[src/rtl/uart_job_loader.sv]
// Command/framing engine between a byte UART and a hashing core: loads a checksummed job,
// launches the core and streams back status plus nonce. One response byte in flight at a time.
module uart_job_loader #(
  parameter int JOB_BYTES      = 84,
  parameter int NONCE_BYTES    = 4,
  parameter int TIMEOUT_CYCLES = 1_000_000
) (
  input  logic                     clk,
  input  logic                     rstn,
  input  logic                     rx_valid,
  input  logic [7:0]               rx_data,
  output logic                     rx_ready,
  output logic                     tx_valid,
  output logic [7:0]               tx_data,
  input  logic                     tx_ready,
  output logic [JOB_BYTES*8-1:0]   job_data,
  output logic                     job_valid,
  output logic                     core_rst,
  input  logic                     core_done,
  input  logic                     core_found,
  input  logic [NONCE_BYTES*8-1:0] core_nonce,
  output logic                     busy
);

  localparam int CW = $clog2(JOB_BYTES + 1);
  localparam int TW = (TIMEOUT_CYCLES > 0) ? $clog2(TIMEOUT_CYCLES + 1) : 1;
  localparam int NW = $clog2(NONCE_BYTES + 1);

  localparam logic [7:0] CH_H = 8'h48;
  localparam logic [7:0] CH_R = 8'h52;
  localparam logic [7:0] CH_J = 8'h4A;

  typedef enum logic [2:0] {IDLE, READY, LOAD, CHECK, HASH, SEND} state_t;

  state_t                   state;
  logic [CW-1:0]            byte_cnt;
  logic [TW-1:0]            idle_cnt;
  logic [NW-1:0]            send_idx;
  logic [7:0]               xor_q;
  logic                     done_q;
  logic                     found_q;
  logic [NONCE_BYTES*8-1:0] nonce_q;
  logic [7:0]               nonce_byte;
  logic                     rx_acc;
  logic                     timeout_hit;

  assign rx_ready    = !tx_valid && (state != SEND);
  assign busy        = (state == LOAD) || (state == CHECK) || (state == HASH) || (state == SEND);
  assign rx_acc      = rx_valid && rx_ready;
  assign timeout_hit = (TIMEOUT_CYCLES != 0) && (idle_cnt == TW'(TIMEOUT_CYCLES - 1));

  always_comb begin
    nonce_byte = 8'h00;
    for (int i = 0; i < NONCE_BYTES; i++) begin
      if (send_idx == NW'(i)) nonce_byte = nonce_q[8*i +: 8];
    end
  end

  always_ff @(posedge clk) begin
    if (!rstn) begin
      state     <= IDLE;
      tx_valid  <= 1'b0;
      tx_data   <= 8'h00;
      job_valid <= 1'b0;
      core_rst  <= 1'b1;
      job_data  <= '0;
      byte_cnt  <= '0;
      idle_cnt  <= '0;
      send_idx  <= '0;
      xor_q     <= 8'h00;
      done_q    <= 1'b0;
      found_q   <= 1'b0;
      nonce_q   <= '0;
    end else begin
      job_valid <= 1'b0;
      if (tx_valid && tx_ready && state != SEND) tx_valid <= 1'b0;

      case (state)
        IDLE: begin
          if (rx_acc) begin
            tx_valid <= 1'b1;
            if (rx_data == CH_H) begin
              tx_data  <= "1";
              core_rst <= 1'b0;
              state    <= READY;
            end else if (rx_data == CH_R) begin
              tx_data <= "O";
            end else begin
              tx_data <= "E";
            end
          end
        end

        READY: begin
          // Ends the one-cycle core reset pulse issued when leaving SEND.
          core_rst <= 1'b0;
          if (rx_acc) begin
            if (rx_data == CH_J) begin
              byte_cnt <= '0;
              xor_q    <= 8'h00;
              idle_cnt <= '0;
              state    <= LOAD;
            end else if (rx_data == CH_H) begin
              tx_valid <= 1'b1;
              tx_data  <= "1";
            end else if (rx_data == CH_R) begin
              tx_valid <= 1'b1;
              tx_data  <= "O";
              core_rst <= 1'b1;
              state    <= IDLE;
            end else begin
              tx_valid <= 1'b1;
              tx_data  <= "E";
            end
          end
        end

        LOAD: begin
          if (rx_acc) begin
            for (int i = 0; i < JOB_BYTES; i++) begin
              if (byte_cnt == CW'(i)) job_data[8*i +: 8] <= rx_data;
            end
            xor_q    <= xor_q ^ rx_data;
            idle_cnt <= '0;
            if (byte_cnt != CW'(JOB_BYTES)) byte_cnt <= byte_cnt + CW'(1);
            if (byte_cnt == CW'(JOB_BYTES - 1)) state <= CHECK;
          end else if (timeout_hit) begin
            tx_valid <= 1'b1;
            tx_data  <= "T";
            state    <= READY;
          end else if (idle_cnt != {TW{1'b1}}) begin
            idle_cnt <= idle_cnt + TW'(1);
          end
        end

        CHECK: begin
          if (rx_acc) begin
            tx_valid <= 1'b1;
            idle_cnt <= '0;
            if (rx_data == xor_q) begin
              tx_data   <= "S";
              job_valid <= 1'b1;
              done_q    <= 1'b0;
              state     <= HASH;
            end else begin
              tx_data <= "C";
              state   <= READY;
            end
          end else if (timeout_hit) begin
            tx_valid <= 1'b1;
            tx_data  <= "T";
            state    <= READY;
          end else if (idle_cnt != {TW{1'b1}}) begin
            idle_cnt <= idle_cnt + TW'(1);
          end
        end

        HASH: begin
          // Abort takes priority over a completion arriving in the same cycle.
          if (rx_acc && rx_data == CH_R) begin
            tx_valid <= 1'b1;
            tx_data  <= "A";
            core_rst <= 1'b1;
            done_q   <= 1'b0;
            state    <= IDLE;
          end else begin
            if (core_done && !done_q) begin
              done_q  <= 1'b1;
              found_q <= core_found;
              nonce_q <= core_nonce;
            end
            if (rx_acc) begin
              tx_valid <= 1'b1;
              tx_data  <= "B";
            end else if (done_q && !tx_valid) begin
              tx_valid <= 1'b1;
              tx_data  <= found_q ? "Y" : "N";
              send_idx <= '0;
              state    <= SEND;
            end
          end
        end

        SEND: begin
          if (tx_valid && tx_ready) begin
            if (found_q && send_idx != NW'(NONCE_BYTES)) begin
              tx_data  <= nonce_byte;
              send_idx <= send_idx + NW'(1);
            end else begin
              tx_valid <= 1'b0;
              core_rst <= 1'b1;
              done_q   <= 1'b0;
              state    <= READY;
            end
          end
        end

        default: state <= IDLE;
      endcase
    end
  end

endmodule
[config.mk]
export PLATFORM = ihp-sg13g2
export DESIGN_NAME = uart_job_loader
export DESIGN_NICKNAME = d
export VERILOG_FILES = /design/src/rtl/uart_job_loader.sv
export SDC_FILE = /design/constraint.sdc
export NUM_CORES = 2
export LEC_CHECK = 0
export ABC_AREA = 1
export BUFFER_PORTS_ARGS = -buffer_cell sg13g2_buf_2
export CORE_MARGIN = 30
export CORE_UTILIZATION = 45
export CTS_CLUSTER_DIAMETER = 40
export DETAILED_ROUTE_END_ITERATION = 16
export GPL_TIMING_DRIVEN = 1
export MAX_ROUTING_LAYER = Metal4
export PLACE_DENSITY = 0.76
export SETUP_SLACK_MARGIN = 0.05
export SLEW_MARGIN = 20
export SYNTH_ARGS = -nofsm -noshare
export SYNTH_HDL_FRONTEND = slang
export SYNTH_SLANG_ARGS = --single-unit
[constraint.sdc]
create_clock -name clk -period 4.72 [get_ports clk]
set_input_delay 1.416 -clock clk [delete_from_list [all_inputs] [get_ports clk]]
set_output_delay 1.416 -clock clk [all_outputs]
set_load 0.02 [all_outputs]
## After elaboration in Yosys (flattened, before gate mapping)

Index checks and enable logic that the tools add are counted.

| operators by class | value |
|---|---|
| $mul | 0 |
| multiplexer cells | 89 |
| add/subtract/negate cells | 3 |
| bitwise gates (word level) | 2 |
| equality and inequality tests | 126 |
| shift-type cells | 0 |
| magnitude comparators | 0 |
| divide/modulo/power cells | 0 |
| reduce and logical (&&, ||, !) cells | 117 |

Operators with widths:

| cell | number |
|---|---|
| $reduce_and 3->1 | 86 |
| $eq 7x6->1 const B | 32 |
| $mux 8 | 18 |
| $eq 7x7->1 const B | 20 |
| $eq 7x5->1 const B | 16 |
| $mux 20 | 5 |
| $mux 3 | 21 |
| $eq 7x4->1 const B | 8 |
| $pmux 8 s6 | 1 |
| $pmux 20 s2 | 1 |
| $mux 7 | 5 |
| $eq 7x3->1 const B | 4 |
| $mux 1 | 28 |
| $eq 8x7->1 const B | 3 |
| $ne 2x2->1 const B | 11 |
| $add 20x1->20 const B | 1 |
| $eq 20x20->1 const B | 1 |
| $ne 20x20->1 const B | 1 |
| $pmux 3 s6 | 1 |
| $reduce_and 6->1 | 3 |
| $pmux 8 s2 | 1 |
| $ne 3x3->1 const B | 5 |
| $eq 7x2->1 const B | 2 |
| $pmux 7 s2 | 1 |
| other kinds (34) | 62 |

| word-level totals | value |
|---|---|
| bits in latches | 0 |
| output and inout port bits | 685 |
| register bits after elaboration | 758 |
| ROM bits | 0 |
| memories kept | 0 |
| logic and storage cells | 433 |
| input port bits | 46 |
| RAM bits | 0 |

## Logic depth before layout (Yosys ltp)

| depth | value |
|---|---|
| word-level depth | 8 |
| depth in mapped cells | 19 |
| gate-level depth less buffers | 15 |

## Worst setup path after synthesis

OpenSTA, ideal clock, no wires.

| path | value |
|---|---|
| kind | input to register |
| start point | input port rx_data[6] |
| end point | register byte_cnt[3] |
| buffers on the path | 2 |
| library setup time | 129 ps |
| data arrival time | 2548 ps |
| path slack | 2043 ps |
| cell stages on the path | 13 |
| required time | 4591 ps |
| path through | buf_1 > nor2b_1 > inv_1 > nor3_1 > nand3_1 > nor2_1 > nor2_1 > nor2_1 > nand2_1 > buf_1 > nor3_1 > nor2_1 > nor3_1 |

| between the ends | value |
|---|---|
| cells in the longest elaborated chain, start to end | 3 |

Ends and longest elaborated chain:

| item | RTL line | RTL |
|---|---|---|
| start, declared | 11 | `input logic [7:0] rx_data,` |
| $eq 8x7->1 | 98 | `if (rx_data == CH_J) begin` |
| $ne 2x2->1 (no source line) | n/a |  |
| $reduce_and 5->1 (no source line) | n/a |  |
| end signal, assigned | 125 | `if (byte_cnt != CW'(JOB_BYTES)) byte_cnt <= byte_cnt + CW'(1);` |
| end, declared | 36 | `logic [CW-1:0] byte_cnt;` |

Every way passes these cells.
A chain may end at the register's enable or synchronous reset.

## Final worst setup path

| path | value |
|---|---|
| start point | input port rx_data[7] |
| end point | register idle_cnt[9] |

| between the ends | value |
|---|---|
| cells in the longest elaborated chain, start to end | 3 |

Ends and longest elaborated chain:

| item | RTL line | RTL |
|---|---|---|
| $eq 8x7->1 | 98 |  |
| $ne 2x2->1 (no source line) | n/a |  |
| $reduce_and 5->1 (no source line) | n/a |  |
| end signal, assigned | 132 | `idle_cnt <= idle_cnt + TW'(1);` |
| end signal, assigned | 154 | `idle_cnt <= idle_cnt + TW'(1);` |
| end, declared | 37 | `logic [TW-1:0] idle_cnt;` |

Every way passes these cells.

==> flow_metrics.tcl <==
set metrics [dict create \
    n_antenna_cell 0 \
    clk_path_buf_depth 4 \
    cts_root_buf "buf_16" \
    ys_ff_latch 758 \
    numPortBuffers 730 \
    critical_path.max_fanout 8 \
    rsz0062_at_grt "false" \
    antenna_left 0 \
    numCtsBuffers 192 \
    critPathLaunchType "input port" \
    path_delay_family "simple AND/OR/NAND/NOR gates" \
    post-route-util 0.615 \
    drtIter0Drc 2399 \
    cp.required_ns 4.99 \
    dieHeight_um 432 \
    reg2reg_depth 17 \
    drv_fanout 1 \
    postCtsSetupBuffers 0 \
    path_cells "buf_2 > nor2b_1 > inv_1 > nor3_1 > nand3_1 > a21o_1 > nor2_1 > nand2_2 > inv_8 > buf_1 > buf_1 > nor2_2 > nor2_1" \
    status "finished, violations left" \
    clock-sinks 758 \
    vias 31785 \
    synth_area_per_cell_um2 16.2 \
    synth.largest_area_cell "dfrbpq_1" \
    r2r_start "state[2]" \
    p_per_area_nw_per_um2 222 \
    synth.distinct_cells 31 \
    drive_above_1_share 0.183 \
    irDropWorstVdd_mv 4.37 \
    cp.arrival_ns 3.50 \
    synth_area_um2 62200 \
    dr.pass1.iters 5 \
    grt_use_total 0.167 \
    dp_hpwl_um 142000 \
    grt_antenna_before_repair 0 \
    die-area_um2 187000 \
    synth_most_common_cell "inv_1" \
    worstHoldPathCells 2 \
    grt_pass1_vias 30479 \
    nets 5624 \
    critical_path_class "input port to flop" \
    placed_cell_area_um2 73900 \
    hp-class "flop to flop" \
    slew_viol_final 0 \
    viasPerCell 5.59 \
    chipWidth_um 432 \
    hold_buffers 0 \
    fin_setup_tns_ns 0 \
    finalSetupViolCount 0 \
    drv_cap 0 \
    fin_skew_ns 0.0170 \
    grt_pass1_wl_um 253000 \
    r2r_end "job_data[105]" \
    clkTransAtPathRegs_ns 0.02 \
    p_leak_uw 3.96 \
    gp_congestion 0.803 \
    overflow 0 \
    post-route-period-util 0.685 \
    fp.coreArea_um2 138000 \
    relSlewSlack 0.652 \
    rrSetupSlack_ns 1.90 \
    taps 0 \
    crit_buf_inv 5 \
    pin_count 731 \
    fmax_mhz 309 \
    h-tree-depth 5 \
    fin_area_um2 84600 \
    cpPeakStageDelay_ns 0.28 \
    grt_max_degree 17 \
    crit_path_end_kind "flop" \
    tightest_slew_ns 0.872 \
    wl_per_cell_um 31.7 \
    ctsResizeCount 0 \
    holdPathEnd "job_data[228]" \
    ys_seq_area_frac 0.597 \
    cts_tree "built" \
    cp_slowest_cell "nor2_1" \
    failed_checks "fanout limit" \
    insertion_delay_ns 0.41 \
    ys_top_cells_by_count "778 x inv_1, 758 x dfrbpq_1, 752 x a21oi_1, 725 x o21ai_1, 210 x buf_1" \
    num-fill-cells 6778 \
    areaGrowthSynthToFinish_pct 35.9 \
    synth_top_area_share 0.597 \
    synth_ff_type "dfrbpq_1" \
    drc_errors 0 \
    synthTopCellsByArea "dfrbpq_1 60%, a21oi_1 11%, o21ai_1 11%" \
    final-hold-violation-count 0 \
    rows 98 \
    synthCells 3846 \
    routed_wirelength_um 181000 \
    fin_crit_ns 3.23 \
    start_util 0.452 \
    min_from "job_data[228]" \
    synth_warnings 1 \
]
## worst min-delay path, cell delays in order, from the launching register on
cell      delay, ns
dfrbpq_1       0.17
inv_1          0.03
a21oi_1        0.05
## final cells by class
type	count	area (um^2)	area share
Clock buffer	236	10200	0.121
Multi-Input combinational cell	1919	17100	0.203
Sequential cell	758	37100	0.439
Tie cell	758	5500	0.0650
Inverter	783	4280	0.0506
Timing Repair Buffer	1166	9800	0.116
Clock inverter	70	510	0.00603
## per-stage QoR
| stage | instances | setup slack, ns | total power [uW] | hold slack [ns] |
|---|---|---|---|---|
| detailed placement | 5384 | 1.06 | 9170 | 0.277 |
| global route | 5690 | 1.33 | 19200 | 0.294 |
| floorplan | 4603 | 2.04 | 9040 | 0.266 |
| finish | 5690 | 1.49 | 18800 | 0.282 |
| global placement | 5384 | 1.18 | 9170 | 0.274 |
| CTS | 5690 | 1.50 | 18800 | 0.284 |
## registers in the layout, indices dropped and copies added (netlist names)
name / flops
byte_cnt: 7
core_rst: 1
done_q: 1
found_q: 1
idle_cnt: 20
job_data: 672
job_valid: 1
nonce_q: 32
send_idx: 3
state: 3
tx_data: 8
tx_valid: 1
xor_q: 8
## how the worst max path moves through the flow
stage / endpoint / startpoint / depth (start not counted) / slack [ns]
floorplan: byte_cnt[3] / rx_data[6] / 13 / 2.04
detailed placement: idle_cnt[11] / rx_data[7] / 13 / 1.06
finish: idle_cnt[9] / rx_data[7] / 13 / 1.49
CTS: idle_cnt[9] / rx_data[7] / 13 / 1.50
global route: idle_cnt[9] / rx_data[7] / 13 / 1.33
global placement: idle_cnt[10] / rx_data[7] / 13 / 1.18
## layer usage
layer,part of all wire,vias to the layer above,wire (um),track usage
Metal5,0,-,0,-
Metal4,0.058,0,10500,0.00717
Metal3,0.44,1249,79200,0.189
Metal2,0.50,14816,90800,0.299
Metal1,-,15720,-,-
## power breakdown
part | switching [uW] | internal, uW
Clock | 2670 | 7010
Sequential | 4.88 | 8720
Combinational | 323 | 83.9
Total | 3000 | 15800
## cells by family after synthesis
kind of cell | count (synthesis) | share of synthesized area
simple gates | 411 | 0.0541
xor+xnor | 10 | 0.00233
buf+inv | 1168 | 0.128
compound gates | 1498 | 0.219
other cells | 1 | 0.000117
flops | 758 | 0.597
## cell usage in the layout (no fill, tap or decap), drive strengths merged
cell type	count
dfrbpq	758
nor4	14
a22oi	19
nand2b	11
nor2b	8
xnor2	2
inv	853
tiehi	758
nand3	44
xor2	8
a221oi	1
nand4	9
nor2	116
and2	6
a21oi	752
and3	3
o21ai	725
buf	1402
nor3	21
a21o	1
nand2	176
nand3b	3
Power figures use the tool's default switching activity.
